## src/rtl/m_hwuart_if.sv

```systemverilog
// Bus-side signal bundle for the UART: single-register-select Wishbone-style
// slave with zero wait states. The master modport drives strobe/address/data.
interface m_hwuart_if;
  logic        STB_I;
  logic        WE_I;
  logic        ADR_I;
  logic [7:0]  DAT_I;
  logic [31:0] DAT_O;
  logic        ACK_O;

  modport master (output STB_I, WE_I, ADR_I, DAT_I, input DAT_O, ACK_O);
  modport slave  (input STB_I, WE_I, ADR_I, DAT_I, output DAT_O, ACK_O);
endinterface

```

## src/rtl/m_hwuart.sv

```systemverilog
// Minimal UART with a single TX holding register and a small RX FIFO.
// Register 0 = DATA (write: transmit, read: pop RX head), 1 = STATUS.
//
// TX / RX FSM states:
//   state   | meaning
//   S_IDLE  | line idle; TX waits for thr, RX waits for a falling edge
//   S_START | start bit time (RX samples it at DIVISOR/2)
//   S_DATA  | DATABITS data bits, LSB first
//   S_STOP  | stop bit; RX may linger here after a framing error
module m_hwuart #(
  parameter int DIVISOR  = 104,
  parameter int DATABITS = 8,
  parameter int RXDEPTH  = 4
) (
  input  logic      CLK_I,
  input  logic      RST_I,
  m_hwuart_if.slave bus,
  input  logic      usartRX,
  output logic      usartTX,
  output logic      irq_rx
);
  localparam int AW = $clog2(RXDEPTH);
  localparam int CW = AW + 1;
  localparam logic [15:0]   BIT_LAST  = 16'(DIVISOR - 1);
  localparam logic [15:0]   HALF_LAST = 16'(DIVISOR / 2 - 1);
  localparam logic [3:0]    BITS_LAST = 4'(DATABITS - 1);
  localparam logic [CW-1:0] DEPTH_C   = CW'(RXDEPTH);

  typedef enum logic [1:0] {S_IDLE, S_START, S_DATA, S_STOP} state_t;

  logic rd_data, rd_stat, wr_data;
  assign bus.ACK_O = bus.STB_I;
  assign rd_data   = bus.STB_I & ~bus.WE_I & ~bus.ADR_I;
  assign rd_stat   = bus.STB_I & ~bus.WE_I &  bus.ADR_I;
  assign wr_data   = bus.STB_I &  bus.WE_I & ~bus.ADR_I;

  // ---------------- transmitter ----------------
  state_t              tx_state, tx_state_nx;
  logic [15:0]         tx_cnt, tx_cnt_nx;
  logic [3:0]          tx_bit, tx_bit_nx;
  logic [DATABITS-1:0] tx_shift, tx_shift_nx, thr_data;
  logic                tx_line_nx, thr_full, thr_take, wr_accept, txovr_set;

  // thr may refill in the very cycle it drains into the shifter
  assign wr_accept = wr_data & (~thr_full | thr_take);
  assign txovr_set = wr_data & thr_full & ~thr_take;

  // TX next-state: each state is timed by a down-counter reaching zero
  always_comb begin
    tx_state_nx = tx_state;
    tx_cnt_nx   = tx_cnt;
    tx_bit_nx   = tx_bit;
    tx_shift_nx = tx_shift;
    tx_line_nx  = usartTX;
    thr_take    = 1'b0;
    case (tx_state)
      S_IDLE: begin
        tx_line_nx = 1'b1;
        if (thr_full) begin
          thr_take    = 1'b1;
          tx_shift_nx = thr_data;
          tx_cnt_nx   = BIT_LAST;
          tx_line_nx  = 1'b0;
          tx_state_nx = S_START;
        end
      end
      S_START: begin
        if (tx_cnt == '0) begin
          tx_cnt_nx   = BIT_LAST;
          tx_bit_nx   = '0;
          tx_line_nx  = tx_shift[0];
          tx_state_nx = S_DATA;
        end else begin
          tx_cnt_nx = tx_cnt - 16'd1;
        end
      end
      S_DATA: begin
        if (tx_cnt == '0) begin
          tx_cnt_nx = BIT_LAST;
          if (tx_bit == BITS_LAST) begin
            tx_line_nx  = 1'b1;
            tx_state_nx = S_STOP;
          end else begin
            tx_shift_nx = {1'b1, tx_shift[DATABITS-1:1]};
            tx_line_nx  = tx_shift[1];
            tx_bit_nx   = tx_bit + 4'd1;
          end
        end else begin
          tx_cnt_nx = tx_cnt - 16'd1;
        end
      end
      S_STOP: begin
        if (tx_cnt == '0) begin
          if (thr_full) begin
            // back-to-back frame, no idle bit in between
            thr_take    = 1'b1;
            tx_shift_nx = thr_data;
            tx_cnt_nx   = BIT_LAST;
            tx_line_nx  = 1'b0;
            tx_state_nx = S_START;
          end else begin
            tx_line_nx  = 1'b1;
            tx_state_nx = S_IDLE;
          end
        end else begin
          tx_cnt_nx = tx_cnt - 16'd1;
        end
      end
      default: begin
        tx_line_nx  = 1'b1;
        tx_state_nx = S_IDLE;
      end
    endcase
  end

  // TX state register; usartTX is registered alongside the state
  always_ff @(posedge CLK_I or posedge RST_I) begin
    if (RST_I) begin
      tx_state <= S_IDLE;
      tx_cnt   <= '0;
      tx_bit   <= '0;
      tx_shift <= '0;
      usartTX  <= 1'b1;
    end else begin
      tx_state <= tx_state_nx;
      tx_cnt   <= tx_cnt_nx;
      tx_bit   <= tx_bit_nx;
      tx_shift <= tx_shift_nx;
      usartTX  <= tx_line_nx;
    end
  end

  // TX holding register
  always_ff @(posedge CLK_I or posedge RST_I) begin
    if (RST_I) begin
      thr_full <= 1'b0;
      thr_data <= '0;
    end else begin
      if (thr_take)  thr_full <= 1'b0;
      if (wr_accept) begin
        thr_full <= 1'b1;
        thr_data <= bus.DAT_I[DATABITS-1:0];
      end
    end
  end

  // ---------------- receiver ----------------
  logic                rx_sync1, rx_s, rx_prev;
  state_t              rx_state, rx_state_nx;
  logic [15:0]         rx_cnt, rx_cnt_nx;
  logic [3:0]          rx_bit, rx_bit_nx;
  logic [DATABITS-1:0] rx_shift, rx_shift_nx;
  logic                rx_hold, rx_hold_nx, rx_push, ferr_set;

  // 2-flop synchroniser plus one delayed copy for falling-edge detection
  always_ff @(posedge CLK_I or posedge RST_I) begin
    if (RST_I) begin
      rx_sync1 <= 1'b1;
      rx_s     <= 1'b1;
      rx_prev  <= 1'b1;
    end else begin
      rx_sync1 <= usartRX;
      rx_s     <= rx_sync1;
      rx_prev  <= rx_s;
    end
  end

  // RX next-state: sample mid-bit; rx_hold parks in STOP after a framing error
  always_comb begin
    rx_state_nx = rx_state;
    rx_cnt_nx   = rx_cnt;
    rx_bit_nx   = rx_bit;
    rx_shift_nx = rx_shift;
    rx_hold_nx  = rx_hold;
    rx_push     = 1'b0;
    ferr_set    = 1'b0;
    case (rx_state)
      S_IDLE: begin
        if (rx_prev & ~rx_s) begin
          rx_cnt_nx   = HALF_LAST;
          rx_state_nx = S_START;
        end
      end
      S_START: begin
        if (rx_cnt == '0) begin
          if (rx_s) begin
            rx_state_nx = S_IDLE;
          end else begin
            rx_cnt_nx   = BIT_LAST;
            rx_bit_nx   = '0;
            rx_state_nx = S_DATA;
          end
        end else begin
          rx_cnt_nx = rx_cnt - 16'd1;
        end
      end
      S_DATA: begin
        if (rx_cnt == '0) begin
          rx_shift_nx = {rx_s, rx_shift[DATABITS-1:1]};
          rx_cnt_nx   = BIT_LAST;
          rx_bit_nx   = rx_bit + 4'd1;
          if (rx_bit == BITS_LAST) rx_state_nx = S_STOP;
        end else begin
          rx_cnt_nx = rx_cnt - 16'd1;
        end
      end
      S_STOP: begin
        if (rx_hold) begin
          if (rx_s) begin
            rx_hold_nx  = 1'b0;
            rx_state_nx = S_IDLE;
          end
        end else if (rx_cnt == '0) begin
          if (rx_s) begin
            rx_push     = 1'b1;
            rx_state_nx = S_IDLE;
          end else begin
            ferr_set   = 1'b1;
            rx_hold_nx = 1'b1;
          end
        end else begin
          rx_cnt_nx = rx_cnt - 16'd1;
        end
      end
      default: rx_state_nx = S_IDLE;
    endcase
  end

  // RX state register
  always_ff @(posedge CLK_I or posedge RST_I) begin
    if (RST_I) begin
      rx_state <= S_IDLE;
      rx_cnt   <= '0;
      rx_bit   <= '0;
      rx_shift <= '0;
      rx_hold  <= 1'b0;
    end else begin
      rx_state <= rx_state_nx;
      rx_cnt   <= rx_cnt_nx;
      rx_bit   <= rx_bit_nx;
      rx_shift <= rx_shift_nx;
      rx_hold  <= rx_hold_nx;
    end
  end

  // ---------------- RX FIFO ----------------
  logic [DATABITS-1:0] mem [RXDEPTH];
  logic [AW-1:0]       wptr, rptr;
  logic [CW-1:0]       count;
  logic                fifo_empty, fifo_full, pop, push, rovr_set;

  assign fifo_empty = (count == '0);
  assign fifo_full  = (count == DEPTH_C);
  assign pop        = rd_data & ~fifo_empty;
  assign push       = rx_push & (~fifo_full | pop);
  assign rovr_set   = rx_push & fifo_full & ~pop;
  assign irq_rx     = ~fifo_empty;

  // FIFO storage, no reset needed
  always_ff @(posedge CLK_I) begin
    if (push) mem[wptr] <= rx_shift_nx;
  end

  // FIFO pointers and occupancy
  always_ff @(posedge CLK_I or posedge RST_I) begin
    if (RST_I) begin
      wptr  <= '0;
      rptr  <= '0;
      count <= '0;
    end else begin
      if (push) wptr <= wptr + AW'(1);
      if (pop)  rptr <= rptr + AW'(1);
      if (push & ~pop)      count <= count + CW'(1);
      else if (pop & ~push) count <= count - CW'(1);
    end
  end

  // ---------------- status and read mux ----------------
  logic ferr, rovr, txovr;

  // sticky flags: a STATUS read clears, a same-cycle event wins
  always_ff @(posedge CLK_I or posedge RST_I) begin
    if (RST_I) begin
      ferr  <= 1'b0;
      rovr  <= 1'b0;
      txovr <= 1'b0;
    end else begin
      ferr  <= ferr_set  | (ferr  & ~rd_stat);
      rovr  <= rovr_set  | (rovr  & ~rd_stat);
      txovr <= txovr_set | (txovr & ~rd_stat);
    end
  end

  // read data is combinational so the bus sees zero wait states
  always_comb begin
    logic [31:0] status_word;
    logic [31:0] data_word;
    status_word          = '0;
    status_word[0]       = ~fifo_empty;
    status_word[1]       = thr_full;
    status_word[2]       = (tx_state != S_IDLE);
    status_word[3]       = ferr;
    status_word[4]       = rovr;
    status_word[5]       = txovr;
    status_word[8 +: CW] = count;
    data_word = '0;
    if (!fifo_empty) begin
      data_word[DATABITS-1:0] = mem[rptr];
      data_word[8]            = 1'b1;
    end
    bus.DAT_O = '0;
    if (rd_data)      bus.DAT_O = data_word;
    else if (rd_stat) bus.DAT_O = status_word;
  end
endmodule

```

## src/flat_wrapper.sv

```systemverilog
// flat-port wrapper written by rule: the top's interface ports become plain ports
module m_hwuart_flat 
#(
  parameter int DIVISOR  = 104,
  parameter int DATABITS = 8,
  parameter int RXDEPTH  = 4
)
  (CLK_I, RST_I, usartRX, usartTX, irq_rx, bus_STB_I, bus_WE_I, bus_ADR_I, bus_DAT_I, bus_DAT_O, bus_ACK_O);
  m_hwuart_if bus_i ();
  input  logic CLK_I;
  input  logic RST_I;
  input  logic usartRX;
  output logic usartTX;
  output logic irq_rx;
  input wire logic [$bits(bus_i.STB_I)-1:0] bus_STB_I;
  input wire logic [$bits(bus_i.WE_I)-1:0] bus_WE_I;
  input wire logic [$bits(bus_i.ADR_I)-1:0] bus_ADR_I;
  input wire logic [$bits(bus_i.DAT_I)-1:0] bus_DAT_I;
  output wire logic [$bits(bus_i.DAT_O)-1:0] bus_DAT_O;
  output wire logic [$bits(bus_i.ACK_O)-1:0] bus_ACK_O;
  assign bus_i.STB_I = bus_STB_I;
  assign bus_i.WE_I = bus_WE_I;
  assign bus_i.ADR_I = bus_ADR_I;
  assign bus_i.DAT_I = bus_DAT_I;
  assign bus_DAT_O = bus_i.DAT_O;
  assign bus_ACK_O = bus_i.ACK_O;
  m_hwuart #(.DIVISOR(DIVISOR), .DATABITS(DATABITS), .RXDEPTH(RXDEPTH)) u_core (.CLK_I(CLK_I), .RST_I(RST_I), .bus(bus_i), .usartRX(usartRX), .usartTX(usartTX), .irq_rx(irq_rx));
endmodule
```

## config.mk

```make
export PLATFORM = ihp-sg13g2
export DESIGN_NAME = m_hwuart_flat
export DESIGN_NICKNAME = d
export VERILOG_FILES = /design/src/rtl/m_hwuart_if.sv /design/src/rtl/m_hwuart.sv /design/src/flat_wrapper.sv
export SDC_FILE = /design/constraint.sdc
export NUM_CORES = 1
export LEC_CHECK = 0
export ABC_AREA = 0
export BUFFER_PORTS_ARGS = -buffer_cell sg13g2_buf_2
export CAP_MARGIN = 20
export CORE_ASPECT_RATIO = 1.75
export CORE_UTILIZATION = 60
export DETAILED_ROUTE_END_ITERATION = 10
export PLACE_DENSITY = 0.82
export SYNTH_ARGS = -nofsm -noshare
export SYNTH_HDL_FRONTEND = slang
export SYNTH_SLANG_ARGS = --single-unit
```

## constraint.sdc

```tcl
create_clock -name CLK_I -period 2.3 [get_ports CLK_I]
set_input_delay 0.46 -clock CLK_I [delete_from_list [all_inputs] [get_ports CLK_I]]
set_output_delay 0.46 -clock CLK_I [all_outputs]
set_load 0.01 [all_outputs]
```

==> run_results.csv, run 1 <==
group,metric,value,unit
run_status,status,"finished with violations",
run_status,violations,"fanout limit",
drt,vias,5727,
synthesis,avgSynthCellArea,16.0,sq um
clock_network,clk_latency,360,ps
synthesis,ys_warn_count,1,
setup_path,path_max_fanout,6,
sta,finalSetupViolCount,0,
layout,final_cell_mix,"116 x dfrbpq_1, 108 x o21ai_1, 92 x nand2_1",
drt,firstDrtPassIters,5,
clock_network,cts_buffers,49,
floorplan,core,18400,sq um
clock_network,clockBufferDepth,3,
global_routing,grt-ovfl-total,0,
drt,wirelength,22400,microns
synthesis,syn-cell-area,11400,sq um
sta,tns,0,ps
clock_network,cts_htree_levels,5,
drt,detail_route.wl_per_cell,26.8,microns
clock_network,root_buffer,"buf_8",
global_routing,grt_pass1_wl,35500,microns
layout,area_growth_syn_to_layout,16.6,%
synthesis,synth_area_leader_cell,"dfrbpq_1",
clock_network,path_clk_slew,20,ps
synthesis,synth.area.top_cells,"dfrbpq_1 50%, o21ai_1 8.6%, nand2_1 5.9%",
global_routing,grt_pass1_vias,5322,
synthesis,ys_seq_area_frac,0.501,
place,hpwl,15900,microns
synthesis,syn_inst,710,
clock_network,post-cts-setup-buffers,0,
floorplan,row_count,47,
sta,final.period_utilization,0.850,
run,drv_cap,0,
drt,drc,0,
place,portBuffers,27,
setup_path,cp.required,1840,ps
clock_network,tritoncts,"done",
layout,layout_commonest_cell,"dfrbpq_1",
synthesis,synth-main-ff-cell,"dfrbpq_1",
floorplan,die_w,139,microns
global_routing,grt_start_max_net_pins,17,
clock_network,cts_resized,0,
clock_network,postCtsHoldBufs,0,
setup_path,critPathArrivalTime,1490,ps
layout,diodes,0,
sta,timing.slew.headroom,0.827,
sta,fin_crit,1950,ps
sta,timing_hold_violations_final,0,
power,power.density,488,nW/um^2
floorplan,die_h,217,microns
layout,fin_cells,833,
place,place_inst,772,
drt,postRouteAntennaNets,0,
sta,final_max_slew_viol_count,0,
global_routing,grt_util_metal4,0.00802,
drt,drt_iter0_drc,494,
layout,drive_above_1_share,0.109,
floorplan,die_area,30100,sq um
global_routing,grt_antenna_before_repair,0,
setup_path,crit_path_start_kind,"flop",
floorplan,pin_count,49,
setup_path,critical_path_class,"reg -> out",
sta,fin_skew,6.30,ps
layout,num-nets-final,837,
power,leakagePower,422,nW
sta,tightestPinTransition,433,ps
sta,clock.fmax,512,MHz
power,ir_drop,8630,uV
global_routing,busiest_layer,"Metal2",
floorplan,start_util,0.616,
layout,fin_util,0.719,
clock_network,clkSinkCount,116,
floorplan,tap_cells,0,
setup_path,endpoint_kind,"output pin",
synthesis,ys_types,35,
global_routing,grt_usage,0.102,
global_routing,metal3_usage,0.119,
worst_hold_path,hold_class,"reg -> reg",
global_routing,metal2_usage,0.304,
sta,drv_fanout,1,
drt,viasPerCell,6.88,
sta,rsz0062_at_grt,"no",
synthesis,ys_seq_elements,116,
place,finalWeightedCongestion,0.503,
synthesis,synth_top_cell_area_share,0.501,
## per-layer routing
layer	wire length, microns	vias to the layer above
Metal2	12900	2671
Metal5	2	-
Metal4	1910	4
Metal3	7530	347
Metal1	-	2705
## stage by stage
stage               power [W]  hold WS [ps]  setup slack (ps)  cell area [sq um]
floorplan             0.00344           184               177              11700
global placement      0.00352           186               534              11700
detailed placement    0.00355           190               462              11700
CTS                   0.00645           184               333              13200
global route          0.00663           178               270              13200
finish                0.00646           193               346              13200
## cell usage after synthesis (8+ instances only)
cell type and n:
nand4_1 12, nor3_1 18, mux2_1 9, and2_1 14, a21oi_2 9, buf_1 50
nor2b_1 23, nand2_1 92, a22oi_1 32, buf_4 9, nor2_1 44, inv_1 50
mux4_1 8, a21o_1 12, dfrbpq_1 116, o21ai_1 108, nand3_1 13, a21oi_1 37
## logic make-up after synthesis
group                     share of synthesized area
buffers and inverters                        0.0828
DFF                                           0.501
xor gates and xnor gates                     0.0115
AOI/OAI and AO/OA                             0.177
muxes                                        0.0412
and+or+nand+nor                               0.186
other                                       0.00128
## registers in the layout (all words and copies together) (netlist names), 2 cells and up
name and count:
u_core.rptr 2, u_core.mem 32, u_core.wptr 2, u_core.tx_shift 8, u_core.tx_state 2, u_core.rx_bit 4
u_core.thr_data 8, u_core.count 3, u_core.tx_bit 4, u_core.rx_state 2, u_core.rx_cnt 16, u_core.tx_cnt 16
u_core.rx_shift 8
## worst max-delay path: stages, from the launching register on
cell and delay [ps]:
dfrbpq_1 310, buf_1 260, mux4_1 320, a22oi_1 110
inv_1 50, buf_2 80
## power by group
part | switching [W] | internal (W)
registers | 0.000119 | 0.00285
logic | 0.000298 | 0.000291
clock network | 0.000825 | 0.00207
## cell type report
class                   count  area [sq um]
repair buffers             78           617
fillers                   799          5180
multi-input cells         475          4710
tie cells                  53           385
flip-flops and latches    116          5680
clock inverters            12          65.3
inverters                  50           272
clock buffers              49          1500
## path summary, 6_finish.rpt
path                                               from                            to  slack (ps)  cells past startpoint
max                          u_core.rptr[1]$_DFFE_PP0P_                  bus_DAT_O[3]         350                      5
min                           u_core.rx_sync1$_DFF_PP1_         u_core.rx_s$_DFF_PP1_         190                      0
max reg2reg                u_core.rx_cnt[0]$_DFFE_PP0P_    u_core.mem[0][0]$_DFFE_PP_         510                      7
min reg2reg                   u_core.rx_sync1$_DFF_PP1_         u_core.rx_s$_DFF_PP1_         190                      0
max in group asynchronous                         RST_I  u_core.rx_shift[3]$_DFF_PP0_        1230                      5
min in group asynchronous                         RST_I  u_core.rx_cnt[9]$_DFFE_PP0P_         490                      2
Note: power is estimated with default switching activity, not from simulation.
==> run 2: changes to the inputs <==
==> constraint.sdc (replaced) <==
create_clock -name CLK_I -period 1.85 [get_ports CLK_I]
set_input_delay 0.37 -clock CLK_I [delete_from_list [all_inputs] [get_ports CLK_I]]
set_output_delay 0.37 -clock CLK_I [all_outputs]
set_load 0.01 [all_outputs]
==> run 2 against run 1 <==
Effect of this change: the flow still finishes with violations (fanout limit); critical path type unchanged; register-to-register slack got worse by 330 ps; global-route usage grew 0.38 points; worst setup slack worse by 240 ps; wire length rose by 3.7%; largest cell class unchanged; combinational power rose by 22%; non-clock buffer count increased by 6; power increased by 24%; sequential cell count is the same; first-iteration DRC count rose by 18%; sequential share of layout area fell by 0.28 points.
==> run_results.csv, run 2 (synthesis results as in run 1) <==
group,metric,value,unit
power,p_total,0.00800,W
drt,detail_route.wl_per_cell,27.6,microns
run_status,violations,"fanout limit",
layout,nFillCells,794,
sta,finalSetupViolCount,0,
floorplan,row_count,47,
global_routing,grt_pass1_wl,36400,microns
sta,timing_hold_violations_final,0,
power,p_switching,0.00152,W
setup_path,cp.required,1480,ps
sta,rsz0062_at_grt,"no",
layout,fin_util,0.724,
place,portBuffers,27,
power,power.density,601,nW/um^2
setup_path,regToRegStartpoint,"u_core.rx_cnt[10]$_DFFE_PP0P_",
drt,drt_iter0_drc,584,
layout,layout_commonest_cell,"dfrbpq_1",
layout,largest_register,"u_core.mem",
floorplan,die_area,30100,sq um
layout,final_cell_mix,"116 x dfrbpq_1, 108 x o21ai_1, 92 x nand2_1",
setup_path,r2r_cells,7,
clock_network,cts_buffers,49,
setup_path,critPathArrivalTime,1370,ps
run,drv_cap,0,
clock_network,clockBufferDepth,3,
drt,viasPerCell,6.99,
worst_hold_path,hold_path_end,"u_core.rx_sync1$_DFF_PP1_",
sta,clock.fmax,574,MHz
setup_path,r2r_slack,180,ps
layout,multiInputGateArea,4710,sq um
setup_path,crit_path_start_kind,"flop",
clock_network,clkSinkCount,116,
global_routing,grt-ovfl-total,0,
floorplan,die_w,139,microns
global_routing,grt_antenna_before_repair,0,
global_routing,grt_usage,0.106,
power,sequentialPowerShare,0.462,
run_status,status,"finished with violations",
floorplan,core,18400,sq um
place,hpwl,16700,microns
power,comb_power_share,0.090,
clock_network,path_clk_slew,20,ps
drt,firstDrtPassIters,5,
setup_path,path_max_fanout,6,
clock_network,postCtsHoldBufs,0,
power,p_sw_frac,0.190,
sta,final_max_slew_viol_count,0,
layout,num-nets-final,843,
power,ir_drop,13800,uV
floorplan,die_h,217,microns
drt,vias,5861,
setup_path,endpoint_kind,"output pin",
sta,fin_skew,9.90,ps
global_routing,grt_pass1_vias,5356,
worst_hold_path,hold_class,"in -> reg",
layout,top_regs,"u_core.mem (32), u_core.rx_cnt (16), u_core.tx_cnt (16)",
drt,drc,0,
floorplan,tap_cells,0,
sta,tightestPinTransition,422,ps
setup_path,r2r-end,"u_core.mem[2][1]$_DFFE_PP_",
global_routing,grt_start_max_net_pins,17,
place,finalWeightedCongestion,0.509,
drt,postRouteAntennaNets,0,
sta,final.period_utilization,0.942,
power,leakagePower,418,nW
layout,diodes,0,
sta,fin_crit,1740,ps
drt,wirelength,23200,microns
setup_path,critical_path_class,"reg -> out",
floorplan,start_util,0.616,
sta,drv_fanout,1,
layout,drive_above_1_share,0.118,
worst_hold_path,holdPathStages,2,
worst_hold_path,hp-start,"usartRX",
layout,largest_reg_flops,32,
clock_network,clk_latency,370,ps
layout,area_growth_syn_to_layout,17.4,%
sta,tns,0,ps
power,p_int,0.00649,W
power,clkPwrFrac,0.448,
clock_network,root_buffer,"buf_8",
clock_network,tritoncts,"done",
sta,timing.slew.headroom,0.832,
clock_network,cts_htree_levels,5,
layout,regArea,5680,sq um
floorplan,pin_count,49,
## run 2: cell count changes in the layout (fill, tap and decap cells not counted)
cell,before,now
buf_2,28,33
buf_8,33,35
buf_1,50,49
inv_1,62,61
inv_2,0,1
## run 2: worst max path at each step
stage	start	end	slack (ps)	cells past startpoint
2_1_floorplan	bus_STB_I	bus_DAT_O[1]	440	6
3_3_place_gp	bus_STB_I	u_core.count[1]$_DFFE_PP0P_	260	9
3_5_place_dp	u_core.rx_cnt[0]$_DFFE_PP0P_	u_core.mem[1][6]$_DFFE_PP_	180	6
4_1_cts	u_core.rx_cnt[0]$_DFFE_PP0P_	u_core.mem[1][5]$_DFFE_PP_	70	6
5_1_grt	u_core.rptr[1]$_DFFE_PP0P_	bus_DAT_O[1]	40	5
6_report	u_core.rptr[1]$_DFFE_PP0P_	bus_DAT_O[1]	110	5
## run 2: layout make-up
| class | instances | area share |
|---|---|---|
| Clock buffer | 49 | 0.113 |
| Clock inverter | 12 | 0.00490 |
| Inverter | 50 | 0.0206 |
| Multi-Input combinational cell | 475 | 0.354 |
| Sequential cell | 116 | 0.426 |
| Tie cell | 53 | 0.0289 |
| Timing Repair Buffer | 84 | 0.0527 |
## run 2: through the flow
| stage | std cells | area [sq um] | hold WS (ps) | setup WS [ps] |
|---|---|---|---|---|
| 6_report | 839 | 13300 | 115 | 107 |
| 2_1_floorplan | 761 | 11700 | 184 | 441 |
| 5_1_grt | 839 | 13300 | 89.0 | 35.4 |
| 3_5_place_dp | 776 | 11700 | 184 | 178 |
| 4_1_cts | 837 | 13300 | 82.8 | 69.1 |
| 3_3_place_gp | 776 | 11700 | 186 | 258 |
## run 2: worst max-delay path, stage by stage, from the launching register on
cell and delay (ps):
dfrbpq_1 340, buf_2 210, mux4_1 250, a22oi_1 90, inv_1 50, buf_2 80
## run 2: power by group through the flow
| stage | Clock, W | Combinational (W) | Sequential, W |
|---|---|---|---|
| after CTS | 0.00360 | 0.000701 | 0.00370 |
| after global routing | 0.00374 | 0.000775 | 0.00372 |
| after floorplan | 0 | 0.000645 | 0.00362 |
| after detailed placement | 0 | 0.000693 | 0.00372 |
| after global placement | 0 | 0.000675 | 0.00371 |
| final | 0.00359 | 0.000717 | 0.00370 |
## run 2: repair_timing
| item | in CTS | in global routing |
|---|---|---|
| endpoints found under the setup margin | 0 | 14 |
| setup buffers | 0 | 2 |
| gates resized for setup | 0 | 1 |
## run 2: metal layers
metal,GRT usage,routed length [microns],share of wire
Metal5,0,0,0
Metal4,0.0111,2720,0.12
Metal3,0.121,7790,0.34
Metal2,0.315,12700,0.55
==> run 3: changes to the inputs <==
==> constraint.sdc (replaced) <==
create_clock -name CLK_I -period 1.8 [get_ports CLK_I]
set_input_delay 0.36 -clock CLK_I [delete_from_list [all_inputs] [get_ports CLK_I]]
set_output_delay 0.36 -clock CLK_I [all_outputs]
set_load 0.01 [all_outputs]
==> run 3 against run 2 <==
Effect of this change: the flow still finishes with violations (fanout limit); worst setup slack got worse by 21 ps; register-to-register slack lost 60 ps; final area is 0.54% higher; critical endpoint is now bus_DAT_O[5]; largest cell class unchanged; die area stayed put; sequential cell count did not move; global-route usage fell by 0.58 points; highest routed layer unchanged; sequential power is 3% higher.
==> run_results.csv, run 3 (synthesis results as in run 1) <==
group,metric,value,unit
run_status,status,"finished with violations",
run_status,violations,"fanout limit",
power,p_switching,0.00154,W
sta,clock.fmax,583,MHz
setup_path,r2r_slack,120,ps
setup_path,critPathArrivalTime,1350,ps
sta,fin_skew,9.19,ps
layout,diodes,0,
clock_network,path_clk_slew,20,ps
drt,wl_metal3,7760,microns
sta,final.period_utilization,0.952,
clock_network,tritoncts,"done",
layout,largest_register,"u_core.mem",
run,drv_cap,0,
drt,drc,0,
drt,firstDrtPassIters,4,
setup_path,r2r_cells,9,
power,comb_power_share,0.089,
clock_network,postCtsHoldBufs,0,
floorplan,row_count,47,
layout,area_growth_syn_to_layout,18.0,%
place,pre_cts_slack,90.1,ps
drt,vias,5732,
setup_path,crit_path_start_kind,"flop",
clock_network,root_buffer,"buf_8",
sta,timing.slew.headroom,0.843,
drt,drt-metal2-wl,12100,microns
setup_path,path_max_fanout,8,
setup_path,critical_path_class,"reg -> out",
layout,final_cell_mix,"116 x dfrbpq_1, 108 x o21ai_1, 92 x nand2_1",
drt,detail_route.wl_per_cell,25.9,microns
layout,num-nets-final,850,
power,ir_drop,6110,uV
drt,wirelength,21900,microns
worst_hold_path,holdPathStages,2,
clock_network,cts_htree_levels,5,
layout,fin_util,0.727,
floorplan,core,18400,sq um
floorplan,start_util,0.616,
power,p_sw_frac,0.187,
clock_network,clockBufferDepth,3,
global_routing,grt_pass1_vias,5246,
floorplan,die_w,139,microns
floorplan,die_h,217,microns
power,leakagePower,420,nW
sta,drv_fanout,1,
place,hpwl,15800,microns
power,power.density,613,nW/um^2
worst_hold_path,hold_class,"in -> reg",
power,clkPwrFrac,0.447,
drt,postRouteAntennaNets,0,
drt,viasPerCell,6.78,
layout,nFillCells,761,
global_routing,grt_start_max_net_pins,17,
global_routing,grt_pass1_wl,34600,microns
place,finalWeightedCongestion,0.509,
global_routing,grt_antenna_before_repair,0,
floorplan,die_area,30100,sq um
layout,regArea,5680,sq um
setup_path,endpoint_kind,"output pin",
clock_network,cts_buffers,49,
drt,metal4_length,2040,microns
power,p_total,0.00821,W
power,p_int,0.00667,W
sta,timing_hold_violations_final,0,
place,portBuffers,27,
floorplan,pin_count,49,
setup_path,cp.required,1440,ps
layout,layout_commonest_cell,"dfrbpq_1",
clock_network,clkSinkCount,116,
layout,top_regs,"u_core.mem (32), u_core.rx_cnt (16), u_core.tx_cnt (16)",
layout,largest_reg_flops,32,
sta,tns,0,ps
sta,timing.hold.ws,107,ps
global_routing,grt_usage,0.0998,
sta,fin_crit,1710,ps
global_routing,grt-ovfl-total,0,
layout,multiInputGateArea,4720,sq um
clock_network,clk_latency,360,ps
sta,tightestPinTransition,394,ps
sta,finalSetupViolCount,0,
drt,drt_iter0_drc,513,
floorplan,tap_cells,0,
layout,drive_above_1_share,0.123,
power,sequentialPowerShare,0.464,
sta,final_max_slew_viol_count,0,
sta,fin_ws,85.7,ps
run 3: path summary, 6_finish.rpt:
check / from / end
min in group asynchronous: RST_I / u_core.count[1]$_DFFE_PP0P_
hold reg to reg: u_core.rx_sync1$_DFF_PP1_ / u_core.rx_s$_DFF_PP1_
hold / removal: usartRX / u_core.rx_sync1$_DFF_PP1_
setup reg to reg: u_core.rx_cnt[10]$_DFFE_PP0P_ / u_core.mem[2][6]$_DFFE_PP_
max in group asynchronous: RST_I / u_core.rx_shift[4]$_DFF_PP0_
setup / recovery: u_core.rptr[1]$_DFFE_PP0P_ / bus_DAT_O[5]
run 3: layout make-up:
class                      count  share of cell area
tie                           53              0.0287
inverter                      50              0.0204
timing repair buffer          91              0.0575
clock buffer                  49               0.112
sequential                   116               0.424
multi-input combinational    475               0.352
clock inverter                12             0.00487
run 3: stage by stage:
step	instance area [sq um]	std cells
floorplan	11700	761
global placement	11800	779
detailed placement	11800	779
CTS	13300	840
global route	13400	846
finish	13400	846
run 3: power by group through the flow:
stage	Sequential, W	Combinational (W)	Clock [W]
finish	0.00381	0.000727	0.00367
global route	0.00383	0.000787	0.00381
CTS	0.00381	0.000710	0.00369
detailed placement	0.00383	0.000704	0
global placement	0.00383	0.000687	0
floorplan	0.00372	0.000663	0
run 3: layer usage:
layer / global-route usage / vias to the layer above / part of all wire
Metal5: 0 / - / 0
Metal4: 0.00817 / 0 / 0.093
Metal1: - / 2734 / -
Metal3: 0.119 / 326 / 0.35
Metal2: 0.294 / 2672 / 0.55
run 3: worst max-delay path, stage by stage, from the launching register on:
cell,delay (ps)
dfrbpq_1,400
mux4_1,320
a22oi_1,120
inv_1,60
buf_2,90
run 3: repair_timing:
action                                  in CTS  in global routing
endpoints found under the setup margin       0                 48
gates resized for setup                      0                  3
setup buffers                                0                  6
